$ cat config.mk
export PLATFORM = ihp-sg13g2
export DESIGN_NAME = cell_hist_reader
export DESIGN_NICKNAME = d
export VERILOG_FILES = /design/src/rtl/cell_hist_reader.sv
export SDC_FILE = /design/constraint.sdc
export NUM_CORES = 1
export LEC_CHECK = 0
export ABC_AREA = 0
export BUFFER_PORTS_ARGS = -buffer_cell sg13g2_buf_4
export CAP_MARGIN = 20
export CORE_MARGIN = 30
export CORE_UTILIZATION = 25
export CTS_BUF_LIST = sg13g2_buf_16
export DETAILED_ROUTE_END_ITERATION = 8
export HOLD_SLACK_MARGIN = 0.06
export SYNTH_ARGS = -nofsm -noshare
export SYNTH_HDL_FRONTEND = slang
export SYNTH_SLANG_ARGS = --single-unit
$ cat constraint.sdc
create_clock -name aclk -period 2.8 [get_ports aclk]
set_input_delay 0.28 -clock aclk [delete_from_list [all_inputs] [get_ports aclk]]
set_output_delay 0.28 -clock aclk [all_outputs]
set_load 0.1 [all_outputs]
$ cat src/rtl/cell_hist_reader.sv
// Streams 2x2-cell block histograms out of four interleaved cell banks, one bin per beat.
// Read returns land in a small credit-managed FIFO, so backpressure never drops data.
module cell_hist_reader #(
    parameter int CELL_ROWS       = 34,
    parameter int CELL_COLS       = 34,
    parameter int NBINS           = 18,
    parameter int TOTAL_BIT_WIDTH = 35,
    parameter int RD_LAT          = 2
) (
    input  logic                       aclk,
    input  logic                       arest_n,
    input  logic                       histogram_done,
    output logic [12:0]                normal_addra_0,
    output logic [12:0]                normal_addra_1,
    output logic [12:0]                normal_addra_2,
    output logic [12:0]                normal_addra_3,
    input  logic [TOTAL_BIT_WIDTH-1:0] douta_0,
    input  logic [TOTAL_BIT_WIDTH-1:0] douta_1,
    input  logic [TOTAL_BIT_WIDTH-1:0] douta_2,
    input  logic [TOTAL_BIT_WIDTH-1:0] douta_3,
    output logic [TOTAL_BIT_WIDTH-1:0] feat_0,
    output logic [TOTAL_BIT_WIDTH-1:0] feat_1,
    output logic [TOTAL_BIT_WIDTH-1:0] feat_2,
    output logic [TOTAL_BIT_WIDTH-1:0] feat_3,
    output logic [4:0]                 feat_bin,
    output logic                       feat_valid,
    input  logic                       feat_ready,
    output logic                       feat_last,
    output logic                       busy,
    output logic                       write_feature_done
);

    localparam int DEPTH = RD_LAT + 2;
    localparam int PW    = $clog2(DEPTH);
    localparam int CNTW  = $clog2(DEPTH + 1);
    localparam int RW    = $clog2(CELL_ROWS);
    localparam int CW    = $clog2(CELL_COLS);

    localparam logic [RW-1:0]   LAST_BR  = RW'(CELL_ROWS - 2);
    localparam logic [CW-1:0]   LAST_BC  = CW'(CELL_COLS - 2);
    localparam logic [4:0]      LAST_BIN = 5'(NBINS - 1);
    localparam logic [PW-1:0]   LAST_PTR = PW'(DEPTH - 1);
    localparam logic [CNTW:0]   DEPTH_C  = (CNTW + 1)'(DEPTH);

    typedef enum logic [1:0] {StIdle, StRun, StDrain, StDone} state_e;

    state_e                     r_state, w_state_next;
    logic [RW-1:0]              r_br;
    logic [CW-1:0]              r_bc;
    logic [4:0]                 r_bin;
    logic                       w_issue, w_last_issue, w_credit, w_push, w_pop;
    logic [CNTW:0]              w_inflight;

    logic [RD_LAT-1:0]          r_pipe_vld;
    logic [1:0]                 r_pipe_par  [RD_LAT];
    logic [4:0]                 r_pipe_bin  [RD_LAT];
    logic                       r_pipe_last [RD_LAT];

    logic [TOTAL_BIT_WIDTH-1:0] r_mem      [DEPTH][4];
    logic [4:0]                 r_mem_bin  [DEPTH];
    logic                       r_mem_last [DEPTH];
    logic [PW-1:0]              r_wr_ptr, r_rd_ptr;
    logic [CNTW-1:0]            r_count;

    logic [12:0]                w_addr [4];
    logic [TOTAL_BIT_WIDTH-1:0] w_dout [4];

    function automatic logic [12:0] cell_addr(input int r, input int c, input int bin);
        return 13'(((r / 2) * (CELL_COLS / 2) + (c / 2)) * NBINS + bin);
    endfunction

    assign w_dout[0] = douta_0;
    assign w_dout[1] = douta_1;
    assign w_dout[2] = douta_2;
    assign w_dout[3] = douta_3;

    // Bank b holds the block cell whose row/col parity is b; its offset in the block is b ^ parity.
    always_comb begin
        for (int b = 0; b < 4; b++) begin
            w_addr[b] = '0;
            if (w_issue) begin
                w_addr[b] = cell_addr(int'(r_br) + ((b / 2) ^ int'(r_br[0])),
                                      int'(r_bc) + ((b % 2) ^ int'(r_bc[0])), int'(r_bin));
            end
        end
    end

    assign normal_addra_0 = w_addr[0];
    assign normal_addra_1 = w_addr[1];
    assign normal_addra_2 = w_addr[2];
    assign normal_addra_3 = w_addr[3];

    always_comb begin
        w_inflight = '0;
        for (int i = 0; i < RD_LAT; i++) begin
            w_inflight = w_inflight + (CNTW + 1)'(r_pipe_vld[i]);
        end
    end

    assign w_credit     = (w_inflight + (CNTW + 1)'(r_count)) < DEPTH_C;
    assign w_last_issue = (r_br == LAST_BR) && (r_bc == LAST_BC) && (r_bin == LAST_BIN);
    assign w_push       = r_pipe_vld[RD_LAT-1];
    assign w_pop        = feat_valid && feat_ready;

    always_ff @(posedge aclk or negedge arest_n) begin
        if (!arest_n) begin
            r_state <= StIdle;
        end else begin
            r_state <= w_state_next;
        end
    end

    always_comb begin
        w_state_next = r_state;
        unique case (r_state)
            StIdle:  if (histogram_done) w_state_next = StRun;
            StRun:   if (w_issue && w_last_issue) w_state_next = StDrain;
            StDrain: begin
                if (w_inflight == '0 &&
                    (r_count == '0 || (r_count == CNTW'(1) && w_pop))) begin
                    w_state_next = StDone;
                end
            end
            StDone:  w_state_next = StIdle;
            default: w_state_next = StIdle;
        endcase
    end

    always_comb begin
        w_issue            = 1'b0;
        busy               = 1'b0;
        write_feature_done = 1'b0;
        unique case (r_state)
            StIdle:  ;
            StRun: begin
                busy    = 1'b1;
                w_issue = w_credit;
            end
            StDrain: busy = 1'b1;
            StDone: begin
                busy               = 1'b1;
                write_feature_done = 1'b1;
            end
            default: ;
        endcase
    end

    always_ff @(posedge aclk or negedge arest_n) begin
        if (!arest_n) begin
            r_br  <= '0;
            r_bc  <= '0;
            r_bin <= '0;
        end else if (w_issue) begin
            if (r_bin == LAST_BIN) begin
                r_bin <= '0;
                if (r_bc == LAST_BC) begin
                    r_bc <= '0;
                    r_br <= (r_br == LAST_BR) ? '0 : r_br + 1'b1;
                end else begin
                    r_bc <= r_bc + 1'b1;
                end
            end else begin
                r_bin <= r_bin + 1'b1;
            end
        end
    end

    // Tag pipeline tracks each read until its bank data is valid.
    always_ff @(posedge aclk or negedge arest_n) begin
        if (!arest_n) begin
            r_pipe_vld <= '0;
            for (int i = 0; i < RD_LAT; i++) begin
                r_pipe_par[i]  <= '0;
                r_pipe_bin[i]  <= '0;
                r_pipe_last[i] <= 1'b0;
            end
        end else begin
            r_pipe_vld[0]  <= w_issue;
            r_pipe_par[0]  <= {r_br[0], r_bc[0]};
            r_pipe_bin[0]  <= r_bin;
            r_pipe_last[0] <= w_last_issue;
            for (int i = 1; i < RD_LAT; i++) begin
                r_pipe_vld[i]  <= r_pipe_vld[i-1];
                r_pipe_par[i]  <= r_pipe_par[i-1];
                r_pipe_bin[i]  <= r_pipe_bin[i-1];
                r_pipe_last[i] <= r_pipe_last[i-1];
            end
        end
    end

    always_ff @(posedge aclk or negedge arest_n) begin
        if (!arest_n) begin
            r_wr_ptr <= '0;
            r_rd_ptr <= '0;
            r_count  <= '0;
        end else begin
            if (w_push) r_wr_ptr <= (r_wr_ptr == LAST_PTR) ? '0 : r_wr_ptr + 1'b1;
            if (w_pop)  r_rd_ptr <= (r_rd_ptr == LAST_PTR) ? '0 : r_rd_ptr + 1'b1;
            if (w_push && !w_pop) begin
                r_count <= r_count + 1'b1;
            end else if (!w_push && w_pop) begin
                r_count <= r_count - 1'b1;
            end
        end
    end

    always_ff @(posedge aclk) begin
        if (w_push) begin
            for (int k = 0; k < 4; k++) begin
                r_mem[r_wr_ptr][k] <= w_dout[2'(k) ^ r_pipe_par[RD_LAT-1]];
            end
            r_mem_bin[r_wr_ptr]  <= r_pipe_bin[RD_LAT-1];
            r_mem_last[r_wr_ptr] <= r_pipe_last[RD_LAT-1];
        end
    end

    assign feat_valid = (r_count != '0);
    assign feat_0     = feat_valid ? r_mem[r_rd_ptr][0] : '0;
    assign feat_1     = feat_valid ? r_mem[r_rd_ptr][1] : '0;
    assign feat_2     = feat_valid ? r_mem[r_rd_ptr][2] : '0;
    assign feat_3     = feat_valid ? r_mem[r_rd_ptr][3] : '0;
    assign feat_bin   = feat_valid ? r_mem_bin[r_rd_ptr] : '0;
    assign feat_last  = feat_valid & r_mem_last[r_rd_ptr];

endmodule

$ cat ihp-sg13g2_excerpts/config.mk
# Excerpt of ihp-sg13g2/config.mk
# A value set with ?= is a default, which the design's own settings replace.
export DONT_USE_CELLS += \
sg13g2_lgcp_1 \
sg13g2_sighold \
sg13g2_slgcp_1 \
sg13g2_dfrbp_2
export IO_PLACER_V ?= Metal2
export IO_PLACER_H ?= Metal3
export CORE_MARGIN ?= 17.5
export PLACE_DENSITY ?= 0.65
export MIN_ROUTING_LAYER    ?= Metal2
export MAX_ROUTING_LAYER    ?= Metal5
$ cat ihp-sg13g2_excerpts/tech.lef
# Excerpt of ihp-sg13g2/lef/sg13g2_tech.lef
LAYER Metal1
  TYPE ROUTING ;
  DIRECTION HORIZONTAL ;
  PITCH 0.42 ;
  WIDTH 0.16 ;
END Metal1
LAYER Metal2
  TYPE ROUTING ;
  DIRECTION VERTICAL ;
  PITCH 0.48 ;
  WIDTH 0.20 ;
END Metal2
LAYER Metal3
  TYPE ROUTING ;
  DIRECTION HORIZONTAL ;
  PITCH 0.42 ;
  WIDTH 0.20 ;
END Metal3
LAYER Metal4
  TYPE ROUTING ;
  DIRECTION VERTICAL ;
  PITCH 0.48 ;
  WIDTH 0.20 ;
END Metal4
LAYER Metal5
  TYPE ROUTING ;
  DIRECTION HORIZONTAL ;
  PITCH 0.42 ;
  WIDTH 0.20 ;
END Metal5
# Excerpt of ihp-sg13g2/lef/sg13g2_stdcell.lef
SITE CoreSite
  CLASS CORE ;
  SIZE 0.48 BY 3.78 ;
END CoreSite
$ cat ihp-sg13g2_excerpts/setRC.tcl
# Excerpt of ihp-sg13g2/setRC.tcl
# kohm/um and pF/um, for estimates until the routed wires are extracted.
set_layer_rc -layer Metal2 -resistance 2.53519E-03 -capacitance 1.69121E-04
set_layer_rc -layer Metal3 -resistance 1.54329E-03 -capacitance 1.82832E-04
set_layer_rc -layer Metal4 -resistance 6.31424E-04 -capacitance 1.66454E-04
set_layer_rc -layer Metal5 -resistance 6.84051E-04 -capacitance 8.57431E-05
set_wire_rc -signal -resistance 2.07259E-03 -capacitance 1.73072E-04
set_wire_rc -clock -resistance 2.48603E-03 -capacitance 1.44812E-04
$ cat ihp-sg13g2_excerpts/cells.lib
/* Parts of the Liberty data used for synthesis and timing (excerpt, values as in the source).
   Cells: for some kinds of gate, the type with the most total area after synthesis of run 1. Some
   cells of the worst setup path after layout of run 1 are included. Some of that path's arcs have
   their delay table, with only the index points near the path's slews and loads. Where several
   tables fit an arc's edges, the slowest sets its delay; tables that set no delay on this path are
   left out. Other cells, attributes and tables are omitted. */
/* ihp-sg13g2/lib/sg13g2_stdcell_typ_1p20V_25C.lib */
library (sg13g2_stdcell_typ_1p20V_25C) {
  delay_model : table_lookup;
  capacitive_load_unit (1,pf);
  leakage_power_unit : "1pW";
  time_unit : "1ns";
  voltage_unit : "1V";
  nom_temperature : 25;
  nom_voltage : 1.2;
  operating_conditions (sg13g2_stdcell_typ_1p20V_25C) {
    process : 1;
    temperature : 25;
    voltage : 1.2;
  }
  lu_table_template (TIMING_DELAY_7x7ds1) {
    variable_1 : input_net_transition;
    variable_2 : total_output_net_capacitance;
  }
  cell (sg13g2_a21o_1) {
    area : 12.7008;
    pin (X) {
      direction : "output";
      function : "((A1*A2)+B1)";
      timing () {
        related_pin : "A1";
        timing_sense : positive_unate;
        timing_type : combinational;
        when : "!B1";
        cell_rise (TIMING_DELAY_7x7ds1) {
          index_1 ("0.0186, 0.0966, 0.174");
          index_2 ("0.001, 0.0234");
          values ( \
            "0.0807687, 0.15146", \
            "0.116643, 0.187459", \
            "0.142067, 0.214006" \
          );
        }
      }
    }
    pin (A1) {
      direction : "input";
      capacitance : 0.00271758;
    }
    pin (A2) {
      direction : "input";
      capacitance : 0.00280734;
    }
    pin (B1) {
      direction : "input";
      capacitance : 0.00263163;
    }
  }
  cell (sg13g2_buf_1) {
    area : 7.2576;
    cell_leakage_power : 110.317;
    pin (X) {
      direction : "output";
      function : "A";
    }
    pin (A) {
      direction : "input";
      capacitance : 0.00226339;
    }
  }
  cell (sg13g2_buf_8) {
    area : 23.5872;
    pin (X) {
      direction : "output";
      function : "A";
      timing () {
        related_pin : "A";
        timing_sense : positive_unate;
        timing_type : combinational;
        cell_fall (TIMING_DELAY_7x7ds1) {
          index_1 ("0.0966, 0.174, 0.3294");
          index_2 ("0.001, 0.1872");
          values ( \
            "0.100198, 0.166951", \
            "0.124937, 0.193854", \
            "0.160674, 0.234479" \
          );
        }
      }
    }
    pin (A) {
      direction : "input";
      capacitance : 0.00856578;
    }
  }
  cell (sg13g2_dfrbpq_1) {
    area : 48.9888;
    cell_leakage_power : 510.516;
    pin (Q) {
      direction : "output";
      function : "IQ";
    }
    pin (CLK) {
      direction : "input";
      capacitance : 0.00276968;
    }
    pin (D) {
      direction : "input";
      capacitance : 0.00141962;
    }
    pin (RESET_B) {
      direction : "input";
      capacitance : 0.00508666;
    }
    ff (IQ,IQN) {
      clear : "RESET_B'";
      clocked_on : "CLK";
      next_state : "D";
    }
  }
  cell (sg13g2_dfrbpq_2) {
    area : 50.8032;
    pin (Q) {
      direction : "output";
      function : "IQ";
      timing () {
        related_pin : "CLK";
        timing_sense : non_unate;
        timing_type : rising_edge;
        cell_rise (TIMING_DELAY_7x7ds1) {
          index_1 ("0.0186, 0.0966, 0.174");
          index_2 ("0.0468, 0.078");
          values ( \
            "0.239245, 0.282804", \
            "0.276785, 0.320311", \
            "0.302456, 0.345941" \
          );
        }
      }
    }
    pin (CLK) {
      direction : "input";
      capacitance : 0.00277906;
    }
    pin (D) {
      direction : "input";
      capacitance : 0.00142328;
    }
    pin (RESET_B) {
      direction : "input";
      capacitance : 0.00513072;
    }
    ff (IQ,IQN) {
      clear : "RESET_B'";
      clocked_on : "CLK";
      next_state : "D";
    }
  }
  cell (sg13g2_mux2_1) {
    area : 18.144;
    cell_leakage_power : 246.339;
    pin (X) {
      direction : "output";
      function : "(!S*A0)+(S*A1)";
    }
    pin (A0) {
      direction : "input";
      capacitance : 0.00278055;
    }
    pin (A1) {
      direction : "input";
      capacitance : 0.00288461;
    }
    pin (S) {
      direction : "input";
      capacitance : 0.00505031;
    }
  }
  cell (sg13g2_nor4_1) {
    area : 10.8864;
    pin (Y) {
      direction : "output";
      function : "!(A+B+C+D)";
      timing () {
        related_pin : "A";
        timing_sense : negative_unate;
        timing_type : combinational;
        cell_rise (TIMING_DELAY_7x7ds1) {
          index_1 ("0.0186, 0.0966, 0.174");
          index_2 ("0.001, 0.0234");
          values ( \
            "0.11587, 0.382602", \
            "0.141161, 0.408673", \
            "0.158012, 0.427982" \
          );
        }
      }
    }
    pin (A) {
      direction : "input";
      capacitance : 0.00298675;
    }
    pin (B) {
      direction : "input";
      capacitance : 0.003003;
    }
    pin (C) {
      direction : "input";
      capacitance : 0.00297233;
    }
    pin (D) {
      direction : "input";
      capacitance : 0.00283259;
    }
  }
  cell (sg13g2_or4_1) {
    area : 14.5152;
    pin (X) {
      direction : "output";
      function : "(A+B+C+D)";
      timing () {
        related_pin : "C";
        timing_sense : positive_unate;
        timing_type : combinational;
        cell_fall (TIMING_DELAY_7x7ds1) {
          index_1 ("0.0186, 0.0966");
          index_2 ("0.001, 0.0234");
          values ( \
            "0.166238, 0.252877", \
            "0.191865, 0.279143" \
          );
        }
      }
    }
    pin (A) {
      direction : "input";
      capacitance : 0.00258785;
    }
    pin (B) {
      direction : "input";
      capacitance : 0.00249715;
    }
    pin (C) {
      direction : "input";
      capacitance : 0.00246439;
    }
    pin (D) {
      direction : "input";
      capacitance : 0.00238229;
    }
  }
  cell (sg13g2_xnor2_1) {
    area : 14.5152;
    cell_leakage_power : 194.767;
    pin (Y) {
      direction : "output";
      function : "!(A^B)";
      timing () {
        related_pin : "A";
        timing_sense : non_unate;
        timing_type : combinational;
        cell_fall (TIMING_DELAY_7x7ds1) {
          index_1 ("0.0186, 0.0966");
          index_2 ("0.001, 0.0234");
          values ( \
            "0.0484446, 0.143705", \
            "0.0771565, 0.180533" \
          );
        }
      }
    }
    pin (A) {
      direction : "input";
      capacitance : 0.00562179;
    }
    pin (B) {
      direction : "input";
      capacitance : 0.00508831;
    }
  }
}
After elaboration in Yosys (flattened, before gate mapping):

Memories as Yosys holds them, arrays and structs flattened.
Index checks and enable logic that the tools add are counted.

* shift-type cells: 0
* div/mod/pow operators: 0
* $mul: 6
* muxes and demuxes: 37
* bitwise logic cells: 14
* $add $sub $neg: 25
* eq/ne operators: 12
* reduce and logical (&&, ||, !) cells: 20
* magnitude comparators: 5

Operator list (number)
* $mux W35: 12
* $bmux W35 S2: 4
* $add A32 B1 Y32: 4
* $add A32 B32 Y32: 4
* $mul A32 B5 Y12 const B: 4
* $mul A32 B6 Y32 const B: 2
* $add A13 B6 Y13: 4
* $mux W13: 4
* $add A6 B1 Y7: 4
* $add A6 B1 Y6 const B: 2
* $eq A6 B6 Y1 const B: 2
* $ge A3 B3 Y1 const B: 4
* $mux W6: 2
* $not A2 Y3: 4
* $mux W2: 5
* $mux W5: 2
* $eq A2 B2 Y1 const B: 4
* $logic_and A1 B1 Y1: 8
* $pmux W2 S4: 1
* $mux W3: 2
* $ne A2 B2 Y1 const B: 3
* $reduce_and A3 Y1: 2
* $add A5 B1 Y5 const B: 1
* $eq A5 B5 Y1 const B: 1
* other kinds (22): 34

* memories kept: 3
* output and inout bits: 201
* bits in registers: 44
* latch bits: 0
* memory bits (writable): 584
* memory bits (read-only): 0

Memories
* r_mem: words 4, width 140, rd ports 1, clocked after Yosys merged registers in 0, wr ports 1, RTL line 59 `logic [TOTAL_BIT_WIDTH-1:0] r_mem [DEPTH][4];`
* r_mem_bin: words 4, width 5, rd ports 1, clocked after Yosys merged registers in 0, wr ports 1, RTL line 60 `logic [4:0] r_mem_bin [DEPTH];`
* r_mem_last: words 4, width 1, rd ports 1, clocked after Yosys merged registers in 0, wr ports 1, RTL line 61 `logic r_mem_last [DEPTH];`

Longest topological paths before layout:

Gate-level depths: netlist of run 1.

* word-level depth: 9
* mapped depth: 22
* gate-level depth less buffers: 13

Least setup slack after synthesis of run 1:

OpenSTA, ideal clock, no wires.

* path kind: flip-flop to output port
* start point: reg r_br[1]
* end point: out normal_addra_1[12]
* path buffers: 6
* required time: 2.520 ns
* data arrival time: 3.486 ns
* stages on the path, launching flop included: 20
* slack: -0.966 ns
* cell sequence: dfrbpq_1 buf_16 and3_1 buf_8 xnor2_1 a21o_1 buf_2 a21o_1 buf_2 a221oi_1 and4_1 buf_8 a22oi_1 nor4_1 or4_1 buf_2 nor2b_1 a21oi_1 and3_1 nor4_1

* cells in the longest elaborated chain, start to end: 7

RTL lines
* from (decl): RTL line 48 `logic [RW-1:0] r_br;`
* from (signal assigned): RTL line 158 `r_br <= (r_br == LAST_BR) ? '0 : r_br + 1'b1;`
* $add A6 B1 Y7: RTL line 82 `w_addr[b] = cell_addr(int'(r_br) + ((b / 2) ^ int'(r_br[0])),`
* $add A32 B1 Y32 (no source line)
* $mul A32 B6 Y32: RTL line 69 `return 13'(((r / 2) * (CELL_COLS / 2) + (c / 2)) * NBINS + bin);`
* $add A32 B32 Y32: RTL line 69
* $mul A32 B5 Y12: RTL line 69
* $add A13 B6 Y13: RTL line 69
* $mux W13: RTL line 81 `if (w_issue) begin`
* to (decl): RTL line 14 `output logic [12:0] normal_addra_1,`

No other way between the ends.

Worst setup path after layout of run 1:

* start point: reg r_br[1]
* end point: out normal_addra_2[11]

* cells in the longest elaborated chain, start to end: 7

RTL lines
* $add A6 B1 Y7: RTL line 82
* $add A32 B1 Y32 (no source line)
* $mul A32 B6 Y32: RTL line 69
* $add A32 B32 Y32: RTL line 69
* $mul A32 B5 Y12: RTL line 69
* $add A13 B6 Y13: RTL line 69
* $mux W13: RTL line 81
* to (decl): RTL line 15 `output logic [12:0] normal_addra_2,`

No other way between the ends.

Cells and area after synthesis of run 1, for the excerpt's cell types:

Instances and area
* dfrbpq_1: number 628, total area 30765.0 µm²
* mux2_1: number 886, total area 16075.6 µm²
* buf_1: number 390, total area 2830.5 µm²
* xnor2_1: number 128, total area 1857.9 µm²
* buf_8: number 19, total area 448.2 µm²
* a21o_1: number 35, total area 444.5 µm²
* nor4_1: number 24, total area 261.3 µm²
* or4_1: number 10, total area 145.2 µm²
* types not in the excerpt (33): number 1174, total area 15359.9 µm²
* total: number 3294, total area 68188.0 µm²

Slew, load and delay along the final worst setup path of run 1:

Extracted parasitics: loads include the wires, and delays are computed at the effective capacitance, not at the whole load.

* path kind: flip-flop to output port
* launch clock arrival: 0.3475 ns

Arc by arc
* dfrbpq_2: pins CLK->Q, edge in and out rise->rise, input wire delay 0.0000 ns, input transition 0.0232 ns, fanout 7, output load 0.0628 pF, arc delay 0.2627 ns, output arrival 0.6102 ns
* buf_8: pins A->X, edge in and out rise->rise, input wire delay 0.0009 ns, input transition 0.1340 ns, fanout 5, output load 0.0495 pF, arc delay 0.1248 ns, output arrival 0.7359 ns
* buf_1: pins A->X, edge in and out rise->rise, input wire delay 0.0005 ns, input transition 0.0410 ns, fanout 1, output load 0.0085 pF, arc delay 0.0812 ns, output arrival 0.8176 ns
* xnor2_1: pins A->Y, edge in and out rise->fall, input wire delay 0.0001 ns, input transition 0.0438 ns, fanout 2, output load 0.0182 pF, arc delay 0.1328 ns, output arrival 0.9505 ns
* buf_2: pins A->X, edge in and out fall->fall, input wire delay 0.0001 ns, input transition 0.1220 ns, fanout 2, output load 0.0116 pF, arc delay 0.1198 ns, output arrival 1.0704 ns
* nor2_2: pins B->Y, edge in and out fall->rise, input wire delay 0.0001 ns, input transition 0.0333 ns, fanout 4, output load 0.0244 pF, arc delay 0.1086 ns, output arrival 1.1791 ns
* a21o_1: pins A1->X, edge in and out rise->rise, input wire delay 0.0004 ns, input transition 0.1157 ns, fanout 2, output load 0.0132 pF, arc delay 0.1616 ns, output arrival 1.3411 ns
* nor3_1: pins A->Y, edge in and out rise->fall, input wire delay 0.0002 ns, input transition 0.0679 ns, fanout 1, output load 0.0049 pF, arc delay 0.0581 ns, output arrival 1.3994 ns
* nor4_1: pins A->Y, edge in and out fall->rise, input wire delay 0.0000 ns, input transition 0.0611 ns, fanout 1, output load 0.0041 pF, arc delay 0.1663 ns, output arrival 1.5658 ns
* nand3b_1: pins C->Y, edge in and out rise->fall, input wire delay 0.0000 ns, input transition 0.1329 ns, fanout 3, output load 0.0122 pF, arc delay 0.1662 ns, output arrival 1.7320 ns
* buf_2: pins A->X, edge in and out fall->fall, input wire delay 0.0001 ns, input transition 0.1283 ns, fanout 3, output load 0.0139 pF, arc delay 0.1249 ns, output arrival 1.8570 ns
* or2_1: pins B->X, edge in and out fall->fall, input wire delay 0.0001 ns, input transition 0.0366 ns, fanout 2, output load 0.0066 pF, arc delay 0.1096 ns, output arrival 1.9668 ns
* a22oi_1: pins A1->Y, edge in and out fall->rise, input wire delay 0.0000 ns, input transition 0.0372 ns, fanout 2, output load 0.0119 pF, arc delay 0.1251 ns, output arrival 2.0918 ns
* and2_2: pins A->X, edge in and out rise->rise, input wire delay 0.0001 ns, input transition 0.1351 ns, fanout 3, output load 0.0245 pF, arc delay 0.1720 ns, output arrival 2.2640 ns
* nor4_2: pins A->Y, edge in and out rise->fall, input wire delay 0.0004 ns, input transition 0.0679 ns, fanout 2, output load 0.0083 pF, arc delay 0.0594 ns, output arrival 2.3238 ns
* or4_1: pins C->X, edge in and out fall->fall, input wire delay 0.0001 ns, input transition 0.0504 ns, fanout 3, output load 0.0152 pF, arc delay 0.2317 ns, output arrival 2.5556 ns
* o21ai_1: pins A1->Y, edge in and out fall->rise, input wire delay 0.0002 ns, input transition 0.0817 ns, fanout 1, output load 0.0059 pF, arc delay 0.1249 ns, output arrival 2.6807 ns
* nand4_1: pins A->Y, edge in and out rise->fall, input wire delay 0.0001 ns, input transition 0.0954 ns, fanout 1, output load 0.0126 pF, arc delay 0.1796 ns, output arrival 2.8603 ns
* buf_8: pins A->X, edge in and out fall->fall, input wire delay 0.0002 ns, input transition 0.1729 ns, fanout 1, output load 0.1139 pF, arc delay 0.1635 ns, output arrival 3.0240 ns

* data arrival time: 3.0280 ns
* required time: 2.5200 ns
* slack: -0.5080 ns

==> results of run 1 <==
[through the flow]
step	util, %	instances	setup TNS [ps]	area, um2
finish	31.4	4660	-10100	85600
global route	31.4	4659	-19280	85600
CTS	31.1	4627	-10880	84700
detailed placement	29.0	4435	-1200	79000
global placement	29.0	4435	-839	79000
floorplan	-	3877	-2520	72600
[cell families after synthesis]
kind of cell	Yosys count	share of synthesized area, %
xor+xnor	147	3.13
simple gates	706	9.40
buf+inv	512	6.48
flops	628	45.1
other cells	1	0.0106
mux	1032	31.7
compound gates	268	4.13
[synth_stat cells, types with 4 or more instances]
cell type / count
mux2_1: 886
dfrbpq_1: 628
buf_1: 390
nor2b_1: 155
mux4_1: 146
nor2_1: 143
xnor2_1: 128
o21ai_1: 87
nand2_1: 86
a21oi_1: 85
nor3_1: 68
nand3_1: 66
buf_2: 57
and2_1: 36
a21o_1: 35
a221oi_1: 34
nor4_1: 24
inv_1: 23
a22oi_1: 21
nand4_1: 21
or2_1: 20
buf_8: 19
xor2_1: 19
nand2b_1: 17
and3_1: 16
buf_4: 14
or3_1: 13
or4_1: 10
and4_1: 9
buf_16: 6
nand3b_1: 6
a21oi_2: 5
nor4_2: 5
nor2_2: 4
nor3_2: 4
[state kept, by name (all words and copies together) (netlist names)]
| signal | cells |
|---|---|
| r_mem | 560 |
| r_mem_bin | 20 |
| r_pipe_bin | 10 |
| r_bc | 6 |
| r_br | 6 |
| r_bin | 5 |
| r_mem_last | 4 |
| r_pipe_par | 4 |
| r_count | 3 |
| r_pipe_last | 2 |
| r_pipe_vld | 2 |
| r_rd_ptr | 2 |
| r_state | 2 |
| r_wr_ptr | 2 |
[final cells by class]
cell class	count	share of cell area, %
inverter	26	0.172
clock buffer	97	5.14
multi-input combinational	2153	39.2
tie	584	4.95
clock inverter	2	0.0191
antenna	1	0.00636
timing repair buffer	1169	14.5
sequential	628	36.0
[worst min-delay path by stage]
stage                                    end  slack, ps  depth (start not counted)
finish                  r_bin[0]$_DFFE_PN0P_        140                          1
global route            r_bin[4]$_DFFE_PN0P_         90                          1
CTS                     r_bin[0]$_DFFE_PN0P_         80                          1
detailed placement   r_pipe_bin[2]$_DFF_PN0_        180                          0
global placement    r_pipe_last[0]$_DFF_PN0_        180                          0
floorplan            r_pipe_bin[0]$_DFF_PN0_        180                          0
[timing repair]
| item | 4_1_cts | 5_1_grt |
|---|---|---|
| resized for setup | 130 | 102 |
| setup buffers | 100 | 69 |
| pin swaps | 102 | 123 |
| gates cloned | 0 | 0 |
| endpoints found under the setup margin | 33 | 37 |
[power breakdown]
part	internal [W]	switching, W
clock	0.00504	0.00273
sequential	0.0183	0.00156
combinational	0.0101	0.0148
[worst max-delay path, delay by kind of cell, from the launching register on]
kind            cells  cell delay, ps
xor+xnor            1             130
buf+inv             5             600
simple gates        9            1260
flops               1             260
compound gates      3             410
[placed cells by master (no fill, tap or decap), drive strengths merged]
master        n
tiehi       584
inv          28
nand2        87
a221oi       34
xnor2       128
or3          13
mux4        146
nand4        21
and4          9
nor2        147
o21ai        87
or4          10
nor4         29
and2         36
mux2        886
nor2b       155
nand3b        6
or2          20
buf        1266
antennanp     1
and3         17
a22oi        21
a21oi        90
dfrbpq      628
xor2         19
a21o         36
nand2b       18
nand3        66
nor3         72
[per-layer routing]
| metal | vias up | part of all wire, % | GRT usage (%) |
|---|---|---|---|
| Metal1 | 14400 | - | - |
| Metal2 | 13200 | 50 | 14.1 |
| Metal3 | 517 | 47 | 10.7 |
| Metal4 | 0 | 2.2 | 0.139 |
| Metal5 | - | 0 | 0 |
==> flow_metrics.py, run 1 <==
metrics = {
    "clock_tree": {
        "ctsRootBufferMaster": "buf_16",
        "cts_max_path_buffers": 3,
        "cts.clk_slew.worst_paths_ps": 20,
        "cts_tree": "done",
        "hold_buffers": 0,
        "clock-sinks": 628,
        "cts-htree-levels": 4,
        "clk_latency_ps": 350,
        "cts_buffers": 96,
    },
    "drt": {
        "dr_total_vias": 28100,
        "drtIter0Drc": 1492,
        "drc_errors": 0,
        "drt-total-wl_um": 168000,
        "wl_metal4_um": 3710,
        "final_antenna_net_count": 0,
        "wire_per_inst_um": 36.0,
        "wl_metal3_um": 79500,
        "dr.pass1.iters": 5,
        "via_per_inst": 6.03,
        "wirelength_metal2_um": 84500,
    },
    "die": {
        "die_w_um": 582,
        "taps": 0,
        "start_util_pct": 25.1,
        "fp.dieArea_um2": 339000,
        "pin_count": 345,
        "core-area_um2": 272000,
        "die_y_um": 582,
        "core.rowCount": 138,
    },
    "timing": {
        "whs_ps": 136,
        "setup_viol": 29,
        "hold_viol_final": 0,
        "rsz0062_at_grt": "yes",
        "fin_ws_ps": -508,
        "drv_fanout": 1,
        "post-route-period-util_pct": 118,
        "post-route-min-period_ps": 3310,
        "max_freq_mhz": 302,
        "skew_ps": 12.8,
        "maxSlewViolCount": 0,
        "slew_headroom_pct": 79.7,
        "tightest_slew_ps": 508,
    },
    "critical_path": {
        "cp-startpoint": "r_br[1]$_DFFE_PN0P_",
        "reg2reg_depth": 8,
        "r2r_setup_slack_ps": 850,
        "critPathLaunchType": "register",
        "slowest_delay_ps": 260,
        "crit_path_max_fanout": 7,
        "worst_r2r_endpoint": "r_bin[4]$_DFFE_PN0P_",
        "cp-end-kind": "primary output",
        "crit_chain": "buf_8, buf_1, xnor2_1, buf_2, nor2_2, a21o_1, nor3_1, nor4_1, nand3b_1, buf_2, or2_1, a22oi_1, and2_2, nor4_2, or4_1, o21ai_1, nand4_1, buf_8",
        "critical_path.endpoint": "normal_addra_2[11]",
        "cpMaxStageDelayCell": "dfrbpq_2",
        "criticalPathCategory": "register to primary output",
        "crit_arrival_ps": 3030,
        "r2r_start": "r_pipe_vld[1]$_DFF_PN0_",
        "cp_data_required_time_ps": 2520,
    },
    "finish": {
        "nNetsFinal": 4802,
        "areaGrowthSynthToFinish_pct": 25.5,
        "multiInputGateArea_um2": 33600,
        "n_fill_cell": 17400,
        "seq_area_um2": 30800,
        "drive_above_1_share_pct": 16.5,
    },
    "power": {
        "p_leak_nw": 12300,
        "p_per_area_nw_per_um2": 614,
        "finalPower_w": 0.0525,
        "peakVddDrop_mv": 14.1,
    },
    "run_status": {
        "violations": "max-fanout violations, negative setup slack",
        "status": "complete, but fails checks",
    },
    "placement": {
        "place_congestion": 0.556,
        "hpwl_um": 135000,
        "port_buffers": 344,
        "dp_slack_ps": -173,
    },
    "global_routing": {
        "grt_pass1_wl_um": 238000,
        "gr-total-overflow": 0,
        "track_usage_pct": 6.18,
        "antenna_found_initial": 2,
        "grt_start_max_net_pins": 17,
        "grt_pass1_vias": 30100,
    },
    "yosys": {
        "synth_area_leaders": "dfrbpq_1 (45%), mux2_1 (24%), mux4_1 (8.2%)",
        "avgSynthCellArea_um2": 20.7,
        "synthesis.area_um2": 68200,
        "ys_types": 41,
        "yosys_warnings": 1,
        "ys_ff_latch": 628,
        "syn_inst": 3294,
        "yosysTopAreaCell": "dfrbpq_1",
        "synth_top_area_share_pct": 45.1,
        "synth_flop_cell": "dfrbpq_1",
        "ys_seq_area_share_pct": 45.1,
    },
    "job": {
        "cap_viol_max_count": 0,
    },
    "hold_path": {
        "hold_path.class": "primary input to asynchronous set/reset pin",
    },
}
(Power assumes the default switching activity.)
==> run 2: changes to the inputs <==
--- a/config.mk
+++ b/config.mk
@@ -8,11 +8,12 @@
 export ABC_AREA = 0
 export BUFFER_PORTS_ARGS = -buffer_cell sg13g2_buf_4
 export CAP_MARGIN = 20
-export CORE_MARGIN = 30
+export CORE_MARGIN = 20
 export CORE_UTILIZATION = 25
 export CTS_BUF_LIST = sg13g2_buf_16
 export DETAILED_ROUTE_END_ITERATION = 8
 export HOLD_SLACK_MARGIN = 0.06
+export RECOVER_POWER = 25
 export SYNTH_ARGS = -nofsm -noshare
 export SYNTH_HDL_FRONTEND = slang
 export SYNTH_SLANG_ARGS = --single-unit
==> flow_metrics.py, run 2 (synthesis results as in run 1) <==
metrics = {
    "clock_tree": {
        "cts-htree-levels": 4,
        "clk_latency_ps": 420,
        "ctsRootBufferMaster": "buf_16",
        "cts_tree": "done",
        "clock-sinks": 628,
        "cts.clk_slew.worst_paths_ps": 20,
        "cts_max_path_buffers": 3,
        "cts_buffers": 96,
    },
    "timing": {
        "hold_viol_final": 0,
        "drv_fanout": 1,
        "post-route-period-util_pct": 120,
        "whs_ps": 191,
        "max_freq_mhz": 296,
        "slew_headroom_pct": 73.3,
        "fin_tns_setup_ps": -11960,
        "rsz0062_at_grt": "yes",
        "tightest_slew_ps": 668,
        "maxSlewViolCount": 0,
        "post-route-min-period_ps": 3370,
        "fin_ws_ps": -573,
        "setup_viol": 32,
        "skew_ps": 112,
    },
    "drt": {
        "wl_metal4_um": 3720,
        "wire_per_inst_um": 34.7,
        "wirelength_metal2_um": 85600,
        "drt-total-wl_um": 165000,
        "wl_metal3_um": 75600,
        "dr.pass1.iters": 5,
        "drc_errors": 0,
        "final_antenna_net_count": 0,
        "via_per_inst": 5.92,
        "dr_total_vias": 28100,
        "drtIter0Drc": 1334,
    },
    "global_routing": {
        "top_usage_layer": "Metal2",
        "grt_start_max_net_pins": 17,
        "metal3_usage_pct": 11.0,
        "grt_pass1_vias": 30000,
        "metal2_usage_pct": 15.2,
        "track_usage_pct": 6.49,
        "metal4_usage_pct": 0.198,
        "gr-total-overflow": 0,
        "antenna_found_initial": 3,
        "grt_pass1_wl_um": 237000,
    },
    "critical_path": {
        "cp_data_required_time_ps": 2520,
        "crit_path_max_fanout": 6,
        "criticalPathCategory": "register to primary output",
        "crit_chain": "buf_1, nand4_1, buf_2, buf_8, mux2_1, a22oi_1, o21ai_1, a22oi_1, buf_4, mux2_2, xnor2_1, mux2_1, a221oi_1, a221oi_1, buf_2, buf_2, o21ai_1, mux2_1, buf_8",
        "critPathBufInv": 7,
        "critPathTopFamily": "buffers and inverters",
        "cp-end-kind": "primary output",
        "cpMaxStageDelayCell": "dfrbpq_2",
        "crit_arrival_ps": 3090,
        "slowest_delay_ps": 230,
        "r2r_setup_slack_ps": 220,
        "critPathLaunchType": "register",
        "reg2reg_depth": 8,
        "worst_r2r_endpoint": "r_mem[0][86]$_DFFE_PP_",
        "r2r_start": "r_pipe_par[1]$_DFF_PN0_",
    },
    "hold_path": {
        "min_path_cells": 0,
        "hold_path.class": "register to register",
        "holdPathEnd": "r_pipe_last[0]$_DFF_PN0_",
        "worstHoldStart": "r_pipe_last[1]$_DFF_PN0_",
    },
    "die": {
        "fp.dieArea_um2": 316000,
        "die_y_um": 562,
        "die_w_um": 562,
        "taps": 0,
        "core.rowCount": 137,
        "core-area_um2": 270000,
        "pin_count": 345,
        "start_util_pct": 25.2,
    },
    "placement": {
        "place_congestion": 0.567,
        "port_buffers": 344,
        "dpl_cell_area_um2": 79000,
        "hpwl_um": 132000,
        "dp_slack_ps": -152,
    },
    "power": {
        "p_per_area_nw_per_um2": 609,
        "p_leak_nw": 12100,
        "peakVddDrop_mv": 20.3,
    },
    "finish": {
        "drive_above_1_share_pct": 15.8,
        "top_register": "r_mem",
        "n_antenna_cell": 0,
        "final_area_um2": 86700,
        "final_common_cell": "mux2_1",
        "postLayoutCoreUtil_pct": 32.1,
        "nNetsFinal": 4897,
        "mostFrequentLayoutCells": "mux2_1 (882), buf_1 (666), dfrbpq_1 (625), tiehi (584), buf_4 (315)",
        "largest_reg_flops": 560,
        "areaGrowthSynthToFinish_pct": 27.1,
        "reg_top3": "r_mem x560, r_mem_bin x20, r_pipe_bin x10",
    },
    "job": {
        "cap_viol_max_count": 0,
    },
    "run_status": {
        "violations": "max-fanout violations, negative setup slack",
        "status": "complete, but fails checks",
    },
}
==> run 2: timing repair <==
item                                    CTS  global route
setup buffers                            81            44
endpoints found under the setup margin   34            54
hold buffers                              1            84
pin swaps                                82            92
resized for setup                       120            74
endpoints found under the hold margin     1           137
==> run 2: where the power goes <==
part / switching, W / total [W] / internal [W]
registers: 0.00157 / 0.0198 / 0.0183
clock network: 0.00273 / 0.00778 / 0.00504
logic: 0.0149 / 0.0252 / 0.0102
==> run 2: metrics by stage <==
stage | total power (W) | instances
6_report | 0.0528 | 4754
5_1_grt | 0.0551 | 4754
4_1_cts | 0.0531 | 4629
3_3_place_gp | 0.0450 | 4449
3_5_place_dp | 0.0452 | 4449
2_1_floorplan | 0.0377 | 3877
==> run 2: layout make-up <==
class,instances,area [um2]
fill,17100,184000
multi-input combinational,2153,33500
sequential,628,30800
timing repair buffer,1264,13600
clock buffer,97,4400
tie,584,4240
inverter,26,147
clock inverter,2,16.3
==> run 2: how the worst max path moves through the flow <==
stage	startpoint	endpoint	slack (ps)	depth (start not counted)
final	r_br[1]$_DFFE_PN0P_	normal_addra_0[9]	-570	19
after CTS	r_br[1]$_DFFE_PN0P_	normal_addra_2[12]	-600	17
after global routing	r_br[1]$_DFFE_PN0P_	normal_addra_0[9]	-1210	19
after global placement	r_br[1]$_DFFE_PN0P_	normal_addra_2[9]	-140	17
after detailed placement	r_br[1]$_DFFE_PN0P_	normal_addra_2[9]	-150	17
after floorplan	r_bc[0]$_DFFE_PN0P_	normal_addra_2[11]	-610	19
==> run 2: per-layer routing <==
metal / vias to the layer above / part of all wire, %
Metal1: 14600 / -
Metal2: 13000 / 52
Metal3: 490 / 46
Metal4: 4 / 2.3
Metal5: - / 0.0036
==> run 3: changes to the inputs <==
--- a/config.mk
+++ b/config.mk
@@ -9,10 +9,11 @@
 export BUFFER_PORTS_ARGS = -buffer_cell sg13g2_buf_4
 export CAP_MARGIN = 20
 export CORE_MARGIN = 20
-export CORE_UTILIZATION = 25
+export CORE_UTILIZATION = 55
 export CTS_BUF_LIST = sg13g2_buf_16
 export DETAILED_ROUTE_END_ITERATION = 8
 export HOLD_SLACK_MARGIN = 0.06
+export PLACE_DENSITY = 0.79
 export RECOVER_POWER = 25
 export SYNTH_ARGS = -nofsm -noshare
 export SYNTH_HDL_FRONTEND = slang
==> flow_metrics.py, run 3 (synthesis results as in run 1) <==
metrics = {
    "run_status": {
        "status": "complete, but fails checks",
        "violations": "max-fanout violations, negative setup slack",
    },
    "critical_path": {
        "critPathLaunchType": "register",
        "criticalPathCategory": "register to primary output",
        "cp-end-kind": "primary output",
        "crit_chain": "buf_2, nand4_1, buf_2, buf_8, xnor2_1, buf_2, buf_1, nor3_2, a221oi_1, buf_2, buf_1, buf_1, a21oi_1, nor4_1, nor4_2, and2_2, buf_1, a21o_1, a221oi_1, xnor2_1, nor2_2, buf_8",
        "crit_arrival_ps": 3040,
        "critPathBufInv": 10,
        "cp_data_required_time_ps": 2520,
        "cpMaxStageDelayCell": "dfrbpq_2",
        "critPathTopFamily": "buffers and inverters",
        "slowest_delay_ps": 220,
        "crit_path_max_fanout": 5,
    },
    "finish": {
        "multiInputGateArea_um2": 33600,
        "areaGrowthSynthToFinish_pct": 24.7,
        "top_register": "r_mem",
        "drive_above_1_share_pct": 15.7,
        "final_common_cell": "mux2_1",
        "final_area_um2": 85000,
        "n_fill_cell": 5317,
        "largest_reg_flops": 560,
        "reg_top3": "r_mem x560, r_mem_bin x20, r_pipe_bin x10",
        "mostFrequentLayoutCells": "mux2_1 (884), buf_1 (682), dfrbpq_1 (623), tiehi (584), buf_4 (317)",
        "nNetsFinal": 4797,
        "n_antenna_cell": 0,
        "postLayoutCoreUtil_pct": 69.5,
        "seq_area_um2": 30800,
    },
    "power": {
        "p_per_area_nw_per_um2": 609,
        "peakVddDrop_mv": 15.6,
        "p_leak_nw": 3020,
    },
    "timing": {
        "drv_fanout": 1,
        "hold_viol_final": 0,
        "rsz0062_at_grt": "yes",
        "tightest_slew_ps": 671,
        "slew_headroom_pct": 73.2,
        "maxSlewViolCount": 0,
        "post-route-period-util_pct": 118,
        "max_freq_mhz": 301,
        "fin_ws_ps": -518,
        "skew_ps": 11.8,
        "post-route-min-period_ps": 3320,
        "setup_viol": 31,
    },
    "clock_tree": {
        "cts.clk_slew.worst_paths_ps": 30,
        "ctsRootBufferMaster": "buf_16",
        "clock-sinks": 628,
        "cts_max_path_buffers": 3,
        "clk_latency_ps": 340,
        "cts-htree-levels": 4,
        "cts_buffers": 96,
        "cts_tree": "done",
    },
    "die": {
        "start_util_pct": 55.7,
        "die_w_um": 392,
        "die_y_um": 392,
        "core.rowCount": 92,
        "core-area_um2": 122000,
        "pin_count": 345,
        "fp.dieArea_um2": 154000,
        "taps": 0,
    },
    "global_routing": {
        "track_usage_pct": 12.1,
        "gr-total-overflow": 0,
        "antenna_found_initial": 0,
        "grt_pass1_vias": 29700,
        "grt_pass1_wl_um": 219000,
        "grt_start_max_net_pins": 17,
    },
    "job": {
        "cap_viol_max_count": 0,
    },
    "drt": {
        "drc_errors": 0,
        "drtIter0Drc": 1430,
        "dr.pass1.iters": 4,
        "wire_per_inst_um": 31.3,
        "final_antenna_net_count": 0,
        "drt-total-wl_um": 146000,
        "dr_total_vias": 28000,
        "via_per_inst": 6.02,
    },
    "placement": {
        "hpwl_um": 114000,
        "port_buffers": 344,
        "dpl_cell_area_um2": 78000,
        "place_congestion": 0.572,
    },
    "hold_path": {
        "hold_path.class": "register to register",
    },
}
## run 3: what timing repair did
action,in CTS,in global routing
cloned,0,0
endpoints found under the hold margin,0,1
pin swaps,121,88
hold buffers,0,1
endpoints found under the setup margin,31,35
resized for setup,148,56
setup buffers,169,60
## run 3: path summary, 6_finish.rpt
path / end / slack (ps) / from / cells past startpoint
max in group asynchronous: r_pipe_bin[4]$_DFF_PN0_ / 1690 / arest_n / 5
min: r_pipe_last[0]$_DFF_PN0_ / 190 / r_pipe_last[1]$_DFF_PN0_ / 0
max: normal_addra_1[10] / -520 / r_br[1]$_DFFE_PN0P_ / 22
max reg2reg: r_mem[1][84]$_DFFE_PP_ / 860 / r_pipe_par[1]$_DFF_PN0_ / 6
min in group asynchronous: r_bc[3]$_DFFE_PN0P_ / 320 / arest_n / 1
min reg2reg: r_pipe_last[0]$_DFF_PN0_ / 190 / r_pipe_last[1]$_DFF_PN0_ / 0
## run 3: worst reg2reg max path, delay by kind of cell (launching register included)
kind,cells,stage delay (ps)
buf+inv,3,830
flops,1,360
mux,3,650
## run 3: where the power goes
part           internal, W  switching (W)  total (W)
sequential          0.0183        0.00157     0.0198
clock              0.00503        0.00265    0.00768
combinational       0.0100         0.0142     0.0242
## run 3: layout make-up
class	count	share of cell area, %
Multi-Input combinational cell	2153	39.6
Sequential cell	628	36.2
Timing Repair Buffer	1164	13.9
Clock buffer	97	5.17
Tie cell	584	4.98
Inverter	26	0.173
Clock inverter	1	0.0128
## run 3: metal layers
metal / GRT usage [%] / wire length (um)
Metal5: 0 / 120
Metal4: 0.378 / 4740
Metal3: 20.3 / 67300
Metal2: 28.4 / 73600
## run 3: per-stage QoR
stage	power (W)	setup WS (ps)	instances	setup TNS [ps]	hold slack (ps)
2_1_floorplan	0.0377	-610	3877	-2520	184
3_3_place_gp	0.0439	-80.3	4338	-731	184
3_5_place_dp	0.0442	-181	4338	-1800	184
4_1_cts	0.0521	-408	4603	-8520	87.8
5_1_grt	0.0537	-728	4653	-17740	186
6_report	0.0518	-518	4653	-10440	189
